===== src/rtl/interrupt_defs.sv =====
// Shared definitions for the Game Boy interrupt controller: IF bit positions,
// dispatch vectors, the IF register select and the FSM state encodings.
package interrupt_defs;

    localparam int unsigned IRQ_BIT_VBLANK  = 0;
    localparam int unsigned IRQ_BIT_LCDSTAT = 1;
    localparam int unsigned IRQ_BIT_TIMER   = 2;
    localparam int unsigned IRQ_BIT_SERIAL  = 3;
    localparam int unsigned IRQ_BIT_JOYPAD  = 4;

    localparam logic [7:0] VEC_VBLANK  = 8'h40;
    localparam logic [7:0] VEC_LCDSTAT = 8'h48;
    localparam logic [7:0] VEC_TIMER   = 8'h50;
    localparam logic [7:0] VEC_SERIAL  = 8'h58;
    localparam logic [7:0] VEC_JOYPAD  = 8'h60;

    localparam logic [3:0] IF_REG_SEL = 4'hF;

    typedef enum logic [1:0] {
        IRQ_IDLE,
        IRQ_REQ,
        IRQ_ACK
    } irqState_t;

    typedef enum logic [1:0] {
        EI_IDLE,
        EI_ARM,
        EI_DELAY
    } eiState_t;

    function automatic logic [7:0] irqVector(input logic [2:0] index);
        case (index)
            3'd0:    return VEC_VBLANK;
            3'd1:    return VEC_LCDSTAT;
            3'd2:    return VEC_TIMER;
            3'd3:    return VEC_SERIAL;
            3'd4:    return VEC_JOYPAD;
            default: return 8'h00;
        endcase
    endfunction

endpackage


===== src/rtl/interrupt_priority_encoder.sv =====
// Fixed-priority encoder: the lowest set pending bit wins and is turned into
// its index and dispatch vector.
module interrupt_priority_encoder
    import interrupt_defs::*;
(
    input  logic [4:0] pending,
    output logic [2:0] index,
    output logic       valid,
    output logic [7:0] vector
);

    always_comb begin
        index = '0;
        valid = 1'b0;
        for (int unsigned i = 0; i < 5; i++) begin
            if (pending[i] && !valid) begin
                index = 3'(i);
                valid = 1'b1;
            end
        end
        vector = valid ? irqVector(index) : 8'h00;
    end

endmodule


===== src/rtl/interrupt_controller.sv =====
// Game Boy interrupt controller: IF/IE registers, IME with delayed EI, and a
// request/acknowledge dispatch handshake towards the CPU.
module interrupt_controller
    import interrupt_defs::*;
#(
    parameter int NUM_IRQ = 5
) (
    input  logic       iClock,
    input  logic       iReset_n,
    input  logic       iIrqVblank,
    input  logic       iIrqLcdStat,
    input  logic       iIrqTimer,
    input  logic       iIrqSerial,
    input  logic       iIrqJoypad,
    input  logic       iMcuWe,
    input  logic [3:0] iMcuRegSelect,
    input  logic       iMcuIeWe,
    input  logic [7:0] iMcuWriteData,
    input  logic       iEof,
    input  logic       iEi,
    input  logic       iDi,
    input  logic       iReti,
    input  logic       iIrqAck,
    output logic [7:0] oIf,
    output logic [7:0] oIe,
    output logic       oIme,
    output logic       oIrqRequest,
    output logic [7:0] oIrqVector,
    output logic       oWakeUp
);

    logic [NUM_IRQ-1:0] ifReg;
    logic [NUM_IRQ-1:0] ifNext;
    logic [NUM_IRQ-1:0] pulses;
    logic [NUM_IRQ-1:0] ackClear;
    logic [7:0]         ieReg;
    logic               ime;
    logic               imeNext;
    logic               ifWrite;

    eiState_t  eiState;
    eiState_t  eiNext;
    irqState_t irqState;
    irqState_t irqNext;
    logic      startDispatch;

    logic [2:0] winIndex;
    logic       winValid;
    logic [7:0] winVector;
    logic [2:0] latchIndex;
    logic [7:0] latchVector;

    interrupt_priority_encoder uEncoder (
        .pending (ifReg & ieReg[NUM_IRQ-1:0]),
        .index   (winIndex),
        .valid   (winValid),
        .vector  (winVector)
    );

    always_comb begin
        pulses                  = '0;
        pulses[IRQ_BIT_VBLANK]  = iIrqVblank;
        pulses[IRQ_BIT_LCDSTAT] = iIrqLcdStat;
        pulses[IRQ_BIT_TIMER]   = iIrqTimer;
        pulses[IRQ_BIT_SERIAL]  = iIrqSerial;
        pulses[IRQ_BIT_JOYPAD]  = iIrqJoypad;
    end

    // Hardware pulses are OR-ed in last so they win over both an MCU write
    // and the post-dispatch clear of the same bit.
    always_comb begin
        ifWrite  = iMcuWe && (iMcuRegSelect == IF_REG_SEL);
        ackClear = '0;
        if (irqState == IRQ_ACK) begin
            ackClear = NUM_IRQ'(1) << latchIndex;
        end
        ifNext = ifWrite ? iMcuWriteData[NUM_IRQ-1:0] : (ifReg & ~ackClear);
        ifNext = ifNext | pulses;
    end

    always_ff @(posedge iClock or negedge iReset_n) begin
        if (!iReset_n) begin
            ifReg       <= '0;
            ieReg       <= '0;
            ime         <= 1'b0;
            latchIndex  <= '0;
            latchVector <= '0;
        end else begin
            ifReg <= ifNext;
            ime   <= imeNext;
            if (iMcuIeWe) begin
                ieReg <= iMcuWriteData;
            end
            if (startDispatch) begin
                latchIndex  <= winIndex;
                latchVector <= winVector;
            end
        end
    end

    // EI sub-FSM
    always_ff @(posedge iClock or negedge iReset_n) begin
        if (!iReset_n) begin
            eiState <= EI_IDLE;
        end else begin
            eiState <= eiNext;
        end
    end

    // An EI whose end-of-instruction strobe arrives with it skips EI_ARM, so
    // IME still rises only at the end of the instruction after EI.
    always_comb begin
        eiNext  = eiState;
        imeNext = ime;
        if (irqState == IRQ_ACK || iDi) begin
            eiNext  = EI_IDLE;
            imeNext = 1'b0;
        end else begin
            case (eiState)
                EI_IDLE:  if (iEi) eiNext = iEof ? EI_DELAY : EI_ARM;
                EI_ARM:   if (iEof) eiNext = EI_DELAY;
                EI_DELAY: begin
                    if (iEof) begin
                        eiNext  = EI_IDLE;
                        imeNext = 1'b1;
                    end
                end
                default:  eiNext = EI_IDLE;
            endcase
            if (iReti) begin
                imeNext = 1'b1;
            end
        end
    end

    // Dispatch FSM
    always_ff @(posedge iClock or negedge iReset_n) begin
        if (!iReset_n) begin
            irqState <= IRQ_IDLE;
        end else begin
            irqState <= irqNext;
        end
    end

    always_comb begin
        irqNext       = irqState;
        startDispatch = 1'b0;
        case (irqState)
            IRQ_IDLE: begin
                if (iEof && ime && winValid) begin
                    irqNext       = IRQ_REQ;
                    startDispatch = 1'b1;
                end
            end
            IRQ_REQ:  if (iIrqAck) irqNext = IRQ_ACK;
            IRQ_ACK:  irqNext = IRQ_IDLE;
            default:  irqNext = IRQ_IDLE;
        endcase
    end

    always_comb begin
        oIf         = {3'b111, ifReg};
        oIe         = ieReg;
        oIme        = ime;
        oIrqRequest = (irqState == IRQ_REQ);
        oIrqVector  = (irqState == IRQ_REQ) ? latchVector : 8'h00;
        oWakeUp     = |(ifReg & ieReg[NUM_IRQ-1:0]);
    end

endmodule


===== config.mk =====
export PLATFORM = asap7
export DESIGN_NAME = interrupt_controller
export DESIGN_NICKNAME = d
export VERILOG_FILES = /design/src/rtl/interrupt_defs.sv /design/src/rtl/interrupt_priority_encoder.sv /design/src/rtl/interrupt_controller.sv
export SDC_FILE = /design/constraint.sdc
export NUM_CORES = 1
export LEC_CHECK = 0
export BUFFER_PORTS_ARGS = -buffer_cell BUFx2_ASAP7_75t_R
export CAP_MARGIN = 25
export CORE_ASPECT_RATIO = 0.6
export CORE_MARGIN = 1
export CORE_UTILIZATION = 30
export CORNER = TC
export CTS_CLUSTER_SIZE = 8
export DETAILED_ROUTE_END_ITERATION = 7
export SYNTH_ARGS = -nofsm -noshare
export SYNTH_HDL_FRONTEND = slang
export SYNTH_SLANG_ARGS = --single-unit
export TNS_END_PERCENT = 30

===== constraint.sdc =====
# times in ps, capacitances in fF
create_clock -name iClock -period 536 [get_ports iClock]
set_input_delay 107.2 -clock iClock [delete_from_list [all_inputs] [get_ports iClock]]
set_output_delay 107.2 -clock iClock [all_outputs]
set_load 0.5 [all_outputs]

### Yosys cells after proc, flatten, opt, wreduce, memory -nomap -nowiden

Cells that the tools add are included.

| cells by class | value |
|---|---|
| muxes and demuxes | 29 |
| reductions and logical operators | 21 |
| shifts and indexed selects | 1 |
| equality and inequality tests | 14 |
| bitwise gates (word level) | 4 |

Operator list:

| kind | number |
|---|---|
| 7-bit one-hot mux with 5 select lines | 1 |
| 2-bit 2-to-1 mux | 9 |
| 1-bit 2-to-1 mux | 12 |
| 5-bit AND | 2 |
| 5-bit 2-to-1 mux | 2 |
| 3-bit inequality test (second input constant) | 3 |
| 8-bit 2-to-1 mux | 1 |
| 1-bit logical AND | 7 |
| 7-bit 2-to-1 mux | 1 |
| 3-bit by 2-bit equality test with 1-bit output (second input constant) | 2 |
| 2-bit one-hot mux with 3 select lines | 1 |
| 3-bit nonzero test | 2 |
| 5-bit inverter | 1 |
| 5-bit OR | 1 |
| 5-bit OR reduction | 1 |
| 1-bit by 3-bit << shifter with 5-bit output (first input constant) | 1 |
| 2-bit by 1-bit equality test with 1-bit output (second input constant) | 2 |
| 2-bit equality test (second input constant) | 2 |
| 4-bit equality test (second input constant) | 1 |
| 1-bit zero test | 4 |
| 2-bit zero test | 2 |
| 2-bit inequality test (second input constant) | 2 |
| 2-bit one-hot mux with 2 select lines | 1 |
| 2-bit AND reduction | 2 |
| 6 further kinds | 6 |

| word-level totals | value |
|---|---|
| register bits | 29 |
| input bits | 26 |
| output and inout port bits | 27 |

### Depth between registers and ports, before layout

Gate-level depths: netlist of run 1.

| logic depth | value |
|---|---|
| word-level depth | 17 |
| gate-level depth with buffers | 5 |

### Cells and area by module

Synthesis of run 1 repeated with hierarchy kept, for this count alone.

| unflattened totals | value |
|---|---|
| cells, all modules | 178 |
| area, all modules | 24.524 µm² |

Modules (own cells, without submodules):

| module | instances | area each (µm²) | cells an instance | seq. area each (µm²) |
|---|---|---|---|---|
| interrupt_controller | 1 | 23.124 | 160 | 10.993 |
| interrupt_priority_encoder | 1 | 1.400 | 18 | 0.000 |

### Worst setup path after synthesis of run 1

OpenSTA, ideal clock, no wires.

| timing path | value |
|---|---|
| kind | reg2out |
| start point | register irqState[0] |
| end point | output port oIrqVector[6] |
| cell stages (with the launch flop) | 4 |
| path buffers | 0 |
| data arrival time | 137.0 ps |
| required time | 428.8 ps |
| path slack | 291.8 ps |
| path through | DFFASRHQNx1 > INVx1 > NAND2x1 > NOR2x1 |

| on the way | value |
|---|---|
| word-level cells in the longest chain between the ends | 2 |

RTL lines:

| element | RTL line | RTL |
|---|---|---|
| start: declaration | interrupt_controller.sv:43 | `irqState_t irqState;` |
| start signal: assignment | interrupt_controller.sv:141 | `irqState <= irqNext;` |
| 2-bit by 1-bit equality test with 1-bit output | interrupt_controller.sv:166 | `oIrqVector = (irqState == IRQ_REQ) ? latchVector : 8'h00;` |
| 8-bit 2-to-1 mux | interrupt_controller.sv:166 |  |
| end: declaration | interrupt_controller.sv:28 | `output logic [7:0] oIrqVector,` |

Every way passes these cells.

### Worst setup path in the final report of run 1

Ends and elaborated chain as after synthesis.

==> key figures, run 1 <==
Logic synthesis
  • Main synth FF type: DFFASRHQNx1
  • Mapped Area: about 17 um2
  • Distinct cells, synth: 30
  • Syn Inst Count: 122
  • Synth Warn #: 1
  • Syn avg cell area: approximately 0.14 um2
  • FF+latch count, synth: 22
  • Sequential area share after synthesis: 49.1%
  • Share of flip-flops with an asynchronous set or reset: 100%

Route
  • Total Wirelength: around 370 um
  • Routed length per instance: about 1.6 um
  • Detailed Routing Iterations Pass 1: 2
  • Via density: roughly 5.7
  • DRT M2 WL: 178 um
  • Routed vias: around 1300
  • Initial DRC count: 13
  • Routed Antenna Nets: 0
  • Wire length on M4: 37 um
  • M3 wire length: 130 um
  • # DRC: 0

Global routing
  • First-pass GRT wire length: 575 um
  • Total GRT Usage: 5.09%
  • Largest net degree at the start of global routing: 23
  • Total grt overflow: 0
  • Vias in the first global route: approximately 1300

Pwr
  • Seq pwr share: 51.0%
  • Final Power: 0.100 mW
  • Int Pwr: roughly 0.065 mW
  • Net Sw Power: 0.0350 mW
  • Comb power frac: 28.9%
  • Clock share of power: about a fifth
  • Peak supply drop: about 0.0013 V
  • Leak: 14.1 nW
  • Sw Ratio: a little over a third
  • PD cells: 4520 nW/um2

Clocking
  • Clk Latency, worst-skew pair: just under 50 ps
  • Clk sinks: 22
  • Max Root-Sink Buffers: 2
  • Clock root buffer: BUFx2
  • CTS resizes: 0
  • CTS HTree Levels: 1
  • CTS tree: built
  • Post-CTS setup buffers: 0
  • CTS Hold Buffers Added: 0
  • TritonCTS Buffers: 3
  • Clk pin slew, worst setup/hold paths: between 30 and 40 ps

Floorplan
  • Die width: 11.7 um
  • Num ports: 53
  • Core footprint: 54.8 um2
  • Starting density of the core: 31.0%
  • Die Y: 7.83 um
  • Row count: 21
  • Die area: 91.8 um2

Cells and area
  • Fillcell total: 326
  • Util after Layout: roughly two fifths
  • Antenna Cells: 0
  • Share of cells above drive strength 1: 33.2%
  • Layout Cells excl Fill: 229
  • NumNets Final: around 220
  • Fin area: 22.2 um2
  • Seq. cell area: 8.34 um2
  • Area Growth Syn to Fin: 30.4%
  • Multi-input combinational cell area: roughly 6.8 um2

STA
  • Tmin final: about 340 ps
  • Setup Viol. Count Final: 0
  • Fin worst setup slack: 198 ps
  • Max Clk Rate: 2.96 GHz
  • Worst-Margin Slew: just over 100 ps
  • Clock Skew: 4.29 ps
  • Period utilization: 63.0%
  • Relative slew slack: 68.3%
  • WHS: 56.3 ps
  • Setup TNS: 0 ps
  • Pins Over Slew Limit: 0
  • Final Hold Vio Count: 0
  • RSZ-0062 raised after global routing: no

Critical path
  • Required time of the critical path: 429 ps
  • Crit-path max FO: 7
  • Kind of critical path: reg -> out
  • Worst setup SP type: flip-flop
  • WP data arrival: 231 ps
  • CP Capture Type: output pin

Placed design
  • Input/output buffers: 45
  • Placed insts: 226
  • Place WS: 259 ps
  • Area after DPL: 21.9 um2
  • RD Place Congestion: 0.517
  • Final HPWL DP: 303 um

Job
  • Max Cap Viol: 0

Worst hold path
  • Worst hold-check path type: reg -> reg

Status
  • Outcome: complete, no violations
==> layout by cell type (no fill, tap or decap), types with 2 or more instances in the layout <==
| master | count |
|---|---|
| AND2x2 | 2 |
| AND3x1 | 7 |
| AND5x1 | 3 |
| AO21x1 | 9 |
| AO221x1 | 5 |
| BUFx2 | 48 |
| DFFASRHQNx1 | 22 |
| INVx1 | 22 |
| INVx2 | 2 |
| NAND2x1 | 4 |
| NOR2x1 | 14 |
| OA21x2 | 2 |
| OAI21x1 | 2 |
| OAI22x1 | 2 |
| OR5x1 | 2 |
| TIEHIx1 | 25 |
| TIELOx1 | 4 |
==> per-layer routing <==
| metal | up-vias | GRT usage [%] | share of wire [%] |
|---|---|---|---|
| M1 | 505 | - | - |
| M2 | 694 | 12.4 | 48 |
| M3 | 88 | 7.62 | 35 |
| M4 | 28 | 3.11 | 9.9 |
| M5 | 0 | 2.36 | 7.2 |
| M6 | 0 | 0 | 0 |
| M7 | - | 0 | 0 |
==> cell usage after synthesis (2+ instances only) <==
cell	instances	area [um2]
AND2x2	2	0.175
AND3x1	7	0.612
AND5x1	3	0.350
AO21x1	9	0.787
AO221x1	5	0.729
BUFx2	9	0.656
DFFASRHQNx1	22	8.34
INVx1	22	0.962
INVx2	2	0.117
NAND2x1	4	0.350
NOR2x1	14	1.22
OA21x2	2	0.204
OAI21x1	2	0.233
OAI22x1	2	0.292
OR5x1	2	0.233
==> power by group through the flow <==
stage	combinational, mW	sequential (mW)	clock [mW]
after global placement	0.0289	0.0523	0
after detailed placement	0.0290	0.0524	0
final	0.0289	0.0511	0.0202
after floorplan	0.0202	0.0511	0
after global routing	0.0307	0.0514	0.0217
after CTS	0.0291	0.0510	0.0209
==> logic make-up (layout without fill, tap and decap cells) <==
group,count (synthesis),in the layout,synth area share (%)
other,2,29,0.515
AO/OA/AOI/OAI,25,25,16.9
AND/OR/NAND/NOR,39,39,22.8
buffers and inverters,34,72,10.7
flip-flops,22,22,49.1
==> worst paths after layout <==
kind / depth (start not counted) / startpoint / slack (ps) / end
max: 4 / irqState[0] / 198 / oIrqVector[6]
min: 1 / latchVector[6] / 56 / latchVector[6]
max reg2reg: 3 / irqState[1] / 317 / latchIndex[0]
min reg2reg: 1 / latchVector[6] / 56 / latchVector[6]
max in group asynchronous: 1 / iReset_n / 442 / latchVector[4]
min in group asynchronous: 1 / iReset_n / 65 / eiState[0]
==> cell type report <==
type                            instances  share of cell area (%)
Tie cell                               29                    5.72
Timing Repair Buffer                   45                    14.8
Clock buffer                            3                   0.987
Sequential cell                        22                    37.6
Multi-Input combinational cell         64                    30.5
Inverter                               24                    4.87
Tap cell                               42                    5.53
==> state kept, by name, summed over array words and instances, names as in the netlist <==
name,flops
ifReg,5
latchVector,3
oIe,8
irqState,2
eiState,2
oIme,1
latchIndex,1
==> critical path, cell delays in order (launching register included) <==
cell,delay [ps]
DFFASRHQNx1,81
INVx1,35
NAND2x1,31
NOR2x1,15
BUFx2,20
(Power assumes the default switching activity.)
==> inputs of run 2 (changes only) <==
Settings changed: ABC_AREA set to 1.
Clock period 536 ps to 350 ps, I/O delays scaled along.
==> run 2 against run 1 <==
Compared with the run above:
- worst setup slack worse by 150 ps
- sequential power is 76% higher
- die area is 12% higher
- final cell count is 12% higher
- clock power is 100% higher
- largest cell class is now multi-input gates
- sequential share of layout area is 4.3 points lower
- clock-buffer cell count is 1 higher
- total power is 100% higher
- critical endpoint is now oWakeUp
- non-clock buffer count stayed put
- register-to-register slack worse by 180 ps
- combinational power is 140% higher
- synthesized cell count is 20% higher
==> key figures, run 2 <==
Critical path
  • CP Capture Type: output pin
  • Worst setup SP type: flip-flop
  • Required time of the critical path: 280 ps (-149 ps)
  • R2r worst-path depth: 6 (+3)
  • Kind of critical path: reg -> out
  • WP data arrival: 227 ps (-3 ps)
  • Crit-path max FO: 4 (-3)

Cells and area
  • Max reg flops: 8 (unchanged)
  • Most frequent cells in the layout: BUFx2, TIEHIx1, DFFASRHQNx1, INVx1, NOR2x1
  • Antenna Cells: 0 (unchanged)
  • NumNets Final: 239 (+11%)
  • Leading cell type in the layout, fill and taps excluded: BUFx2
  • Area Growth Syn to Fin: 27.4%
  • Share of cells above drive strength 1: 33.5% (+0.34 points)

Logic synthesis
  • Share of flip-flops with an asynchronous set or reset: 100% (unchanged)
  • Mapped Area: 19.6 um2 (+15%)
  • Post-synth top area share: 42.5% (-6.6 points)
  • Main synth FF type: DFFASRHQNx1
  • Syn avg cell area: 0.134 um2 (-3.5%)
  • Leading area contributor after synthesis: DFFASRHQNx1
  • Commonest cells post-synth: DFFASRHQNx1, INVx1, NOR2x1, AND3x1, AO21x1
  • FF+latch count, synth: 22 (unchanged)
  • Distinct cells, synth: 25 (-17%)
  • Syn Inst Count: 146 (+20%)
  • Synth Warn #: 1 (unchanged)
  • Top post-synthesis cells by area: DFFASRHQNx1, NOR2x1, AND3x1
  • Top-count cell post-synth: DFFASRHQNx1
  • Sequential area share after synthesis: 42.5% (-6.6 points)

Pwr
  • Peak supply drop: 0.00243 V (+91%)
  • PD cells: 8070 nW/um2 (+79%)
  • Leak: 16.7 nW (+19%)
  • Final Power: 0.202 mW (+100%)

Status
  • Outcome: complete, no violations

Clocking
  • CTS resizes: 0 (unchanged)
  • Clock root buffer: BUFx2
  • CTS HTree Levels: 1 (unchanged)
  • Max Root-Sink Buffers: 2 (unchanged)
  • TritonCTS Buffers: 3 (unchanged)
  • Clk Latency, worst-skew pair: 48 ps (about the same)
  • CTS Hold Buffers Added: 0 (unchanged)
  • CTS tree: built
  • Post-CTS setup buffers: 0 (unchanged)
  • Clk sinks: 22 (unchanged)
  • Clk pin slew, worst setup/hold paths: 38 ps (+3 ps)

Route
  • Total Wirelength: 389 um (+4.0%)
  • Detailed Routing Iterations Pass 1: 2 (unchanged)
  • Routed length per instance: 1.52 um (-7.0%)
  • # DRC: 0 (unchanged)
  • Routed vias: 1350 (+2.7%)
  • Via density: 5.27 (-8.2%)
  • Routed Antenna Nets: 0 (unchanged)
  • Initial DRC count: 41 (+28)

STA
  • Clock Skew: 4.19 ps (-0.0912 ps)
  • Max Clk Rate: 3.37 GHz
  • Final Hold Vio Count: 0 (unchanged)
  • Relative slew slack: 66.7% (-1.5 points)
  • Tmin final: 297 ps
  • Pins Over Slew Limit: 0 (unchanged)
  • Setup Viol. Count Final: 0 (unchanged)
  • Period utilization: 84.9%
  • Worst-Margin Slew: 106 ps (+4.88 ps)
  • RSZ-0062 raised after global routing: no
  • Setup TNS: 0 ps (unchanged)

Placed design
  • Input/output buffers: 45 (unchanged)
  • Final HPWL DP: 331 um (+9.0%)
  • RD Place Congestion: 0.514 (-0.50%)

Global routing
  • Largest net degree at the start of global routing: 23 (unchanged)
  • Vias in the first global route: 1339 (+6.9%)
  • First-pass GRT wire length: 625 um (+8.7%)
  • Total GRT Usage: 4.90% (-0.19 points)
  • Total grt overflow: 0 (unchanged)

Floorplan
  • Die area: 103 um2 (+12%)
  • Row count: 22 (+4.8%)
  • Core footprint: 61.6 um2 (+12%)
  • Die width: 12.4 um (+6.2%)
  • Starting density of the core: 31.9% (+0.85 points)
  • Num ports: 53 (unchanged)
  • Die Y: 8.27 um (+5.5%)

Worst hold path
  • Worst hold-check path type: in -> async

Job
  • Max Cap Viol: 0 (unchanged)
run 2: cell count changes after synthesis, sizes merged, moves of 3 or more:
| cell | before | now |
|---|---|---|
| NOR2 | 14 | 20 |
| AND5 | 4 | 0 |
| INV | 24 | 27 |
| OAI21 | 2 | 8 |
| AO221 | 5 | 0 |
| NAND2 | 5 | 14 |
| AND3 | 7 | 11 |
| AOI21 | 1 | 8 |
run 2: cells by family (layout without fill, tap and decap cells):
family	Yosys count	count (layout)	share of synthesized area (%)
simple gates	54	54	28.2
buf+inv	37	76	11.3
other cells	2	29	0.446
compound gates	31	31	17.5
flops	22	22	42.5
run 2: where the power goes:
part | switching (mW) | internal, mW | total, mW
sequential | 0.0151 | 0.0748 | 0.0899
combinational | 0.0389 | 0.0314 | 0.0704
clock | 0.0230 | 0.0185 | 0.0414
run 2: critical path: stages, from the launching register on:
cell and delay (ps):
DFFASRHQNx1 87, NOR2x2 21, NOR2x1 27, NAND3x2 22, BUFx2 21
run 2: stage by stage:
step / cell area [um2] / std cells / hold slack (ps) / setup WS (ps) / util, %
CTS: 25.0 / 256 / 27.4 / 48.2 / 40.6
global route: 25.0 / 256 / 26.3 / 42.1 / 40.6
detailed placement: 24.6 / 252 / 68.0 / 111 / 40.0
floorplan: 20.8 / 173 / 48.8 / 139 / -
global placement: 24.6 / 252 / 67.8 / 113 / 40.0
finish: 25.0 / 256 / 25.5 / 52.9 / 40.6
run 2: area by class of cell:
class | instances | area, um2
tie | 29 | 1.27
timing repair buffer | 45 | 3.28
clock buffer | 4 | 0.394
inverter | 27 | 1.46
sequential | 22 | 8.34
tap | 44 | 1.28
multi-input combinational | 85 | 8.98
fill | 350 | 36.6
run 2: worst paths after layout:
check                            endpoint           start  slack [ps]
min                              ifReg[2]        iReset_n          26
min reg2reg                latchVector[6]  latchVector[6]          65
max                               oWakeUp          oIe[0]          53
max reg2reg                   irqState[0]     irqState[1]         133
min in group iClock            eiState[0]            iEof          30
max in group asynchronous        ifReg[0]        iReset_n         293
run 2: layer usage:
layer	vias up	GRT usage [%]	wire, um
M1	551	-	-
M2	693	11.9	171
M3	77	7.56	142
M4	29	2.93	48
M5	0	2.04	27
M6	0	0	0
M7	-	0	0
==> inputs of run 3 (changes only) <==
Settings changed: ABC_AREA 1 to 0.
Clock period 350 ps to 300 ps, I/O delays scaled along.
==> run 3 against run 2 <==
Compared with the run above:
- clock-buffer cell count shrank 1
- utilization is 0.17 points lower
- global-route usage is 0.23 points higher
- clock skew increased by 0.86 ps
- via count fell by 1.9%
- die area down 11%
- total power shrank 11%
==> key figures, run 3 (synthesized netlist as in run 1, its figures left out) <==
Clocking
  • CTS Hold Buffers Added: 0 (unchanged)
  • CTS resizes: 0 (unchanged)
  • Clk pin slew, worst setup/hold paths: 35 ps (-3 ps)
  • Post-CTS setup buffers: 0 (unchanged)
  • Clk Latency, worst-skew pair: 48 ps (about the same)
  • CTS HTree Levels: 1 (unchanged)
  • Clk sinks: 22 (unchanged)
  • CTS tree: built
  • Clock root buffer: BUFx2
  • TritonCTS Buffers: 3 (unchanged)
  • Max Root-Sink Buffers: 2 (unchanged)

Worst hold path
  • Hold worst-path end: irqState[0]
  • Hold_sp: iIrqAck
  • Worst hold-check path type: in -> reg
  • Hold path depth: 2

Cells and area
  • Seq. cell area: 8.34 um2 (unchanged)
  • Share of cells above drive strength 1: 33.2% (-0.34 points)
  • Multi-input combinational cell area: 6.75 um2 (-25%)
  • Leading cell type in the layout, fill and taps excluded: BUFx2
  • Max reg flops: 8 (unchanged)
  • NumNets Final: 215 (-10%)
  • Fillcell total: 307 (-12%)
  • Util after Layout: 40.4% (-0.17 points)
  • Most frequent cells in the layout: BUFx2, TIEHIx1, INVx1, DFFASRHQNx1, NOR2x1
  • Area Growth Syn to Fin: 30.4%
  • Antenna Cells: 0 (unchanged)

Route
  • Initial DRC count: 16 (-61%)
  • # DRC: 0 (unchanged)
  • Routed Antenna Nets: 0 (unchanged)
  • Detailed Routing Iterations Pass 1: 4 (+2)
  • Total Wirelength: 377 um (-3.1%)
  • Via density: 5.79 (+9.7%)
  • Routed vias: 1325 (-1.9%)
  • Routed length per instance: 1.65 um (+8.3%)

Global routing
  • Total grt overflow: 0 (unchanged)
  • Vias in the first global route: 1245 (-7.0%)
  • First-pass GRT wire length: 585 um (-6.4%)
  • Largest net degree at the start of global routing: 23 (unchanged)
  • Total GRT Usage: 5.13% (+0.23 points)

Critical path
  • Crit-path max FO: 7 (+3)
  • Kind of critical path: reg -> out
  • CP max stage cell: DFFASRHQNx1
  • FF-to-FF End: latchVector[4]
  • WP data arrival: 226 ps (about the same)
  • Flop2flop setup slack: 80 ps (-53 ps)
  • R2r startpoint: oIe[2]
  • Crit path cell chain: INVx1 -> NAND2x1 -> NOR2x1 -> BUFx2
  • CP Capture Type: output pin
  • Worst setup SP type: flip-flop
  • R2r worst-path depth: 4 (-2)
  • CP peak stage delay: 80 ps (-8 ps)
  • Required time of the critical path: 240 ps (-40 ps)

Pwr
  • Int Pwr: 0.116 mW (-6.7%)
  • Sw Ratio: 35.0% (-3.2 points)
  • Leak: 14.1 nW (-16%)
  • Seq pwr share: 51.0% (+6.4 points)
  • Peak supply drop: 0.00237 V (-2.1%)
  • PD cells: 8070 nW/um2 (about the same)
  • Comb power frac: 28.9% (-6.0 points)
  • Net Sw Power: 0.0626 mW (-19%)
  • Clock share of power: 20.1% (-0.4 points)

Floorplan
  • Row count: 21 (-4.5%)
  • Die width: 11.7 um (-5.8%)
  • Num ports: 53 (unchanged)
  • Die area: 91.8 um2 (-11%)
  • Die Y: 7.83 um (-5.3%)
  • Core footprint: 54.8 um2 (-11%)
  • Starting density of the core: 31.0% (-0.85 points)

Placed design
  • Input/output buffers: 45 (unchanged)
  • Final HPWL DP: 309 um (-6.7%)
  • RD Place Congestion: 0.515 (+0.29%)

STA
  • Clock Skew: 5.05 ps (+0.855 ps)
  • Relative slew slack: 69.1% (+2.4 points)
  • Setup Viol. Count Final: 0 (unchanged)
  • Tmin final: 286 ps
  • RSZ-0062 raised after global routing: no
  • Pins Over Slew Limit: 0 (unchanged)
  • Max Clk Rate: ~3.5 GHz
  • Worst-Margin Slew: 98.9 ps (-7.58 ps)
  • Setup TNS: 0 ps (unchanged)
  • Final Hold Vio Count: 0 (unchanged)
  • Period utilization: 95.4%

Status
  • Outcome: complete, no violations

Job
  • Max Cap Viol: 0 (unchanged)
==> run 3: changes by cell type in the layout (fill, tap and decap cells not counted), sizes merged, moves of 3 or more <==
cell | previous run | this run
INV | 27 | 24
AOI21 | 8 | 1
AO221 | 0 | 5
AND5 | 0 | 4
NAND2 | 14 | 5
OAI21 | 8 | 2
AND3 | 11 | 7
NOR2 | 20 | 14
==> run 3: worst max-delay path by stage <==
stage                      from        endpoint  depth (start not counted)
finish              irqState[0]   oIrqVector[6]                          4
global placement    irqState[0]   oIrqVector[6]                          4
CTS                 irqState[0]   oIrqVector[6]                          4
global route        irqState[0]   oIrqVector[6]                          4
floorplan                oIe[2]  latchVector[4]                          4
detailed placement  irqState[0]   oIrqVector[6]                          4
==> run 3: cell type report <==
class                      count  area share, %
timing repair buffer          45           14.8
clock buffer                   3          0.987
sequential                    22           37.6
multi-input combinational     64           30.5
tap                           42           5.53
tie                           29           5.72
inverter                      24           4.87
==> run 3: through the flow <==
step / hold WS [ps] / total power, mW / area (um2) / setup WS [ps] / cells
2_1_floorplan: 38.8 / 0.128 / 18.2 / 99.2 / 149
3_3_place_gp: 57.9 / 0.145 / 21.9 / 74.6 / 226
3_5_place_dp: 58.4 / 0.146 / 21.9 / 72.4 / 226
4_1_cts: 15.9 / 0.180 / 22.2 / 12.7 / 229
5_1_grt: 15.2 / 0.185 / 22.2 / 4.29 / 229
6_report: 16.9 / 0.179 / 22.2 / 13.7 / 229
==> run 3: worst max-delay path, delay by kind of cell, from the launching register on <==
kind / cells / cell delay, ps
flops: 1 / 80
buf+inv: 2 / 53
simple gates: 2 / 45
==> run 3: power groups by stage <==
stage                     registers, mW  logic (mW)  clock network [mW]
final                            0.0913      0.0517              0.0360
after global routing             0.0921      0.0548              0.0384
after detailed placement         0.0938      0.0517                   0
after floorplan                  0.0913      0.0362                   0
after global placement           0.0935      0.0517                   0
after CTS                        0.0912      0.0520              0.0367
==> run 3: metal layers <==
metal | wire (um) | track usage [%] | part of all wire, %
M5 | 28 | 2.41 | 7.4
M6 | 0 | 0 | 0
M4 | 46 | 3.50 | 12
M2 | 161 | 11.8 | 43
M3 | 140 | 7.97 | 37
M7 | 0 | 0 | 0
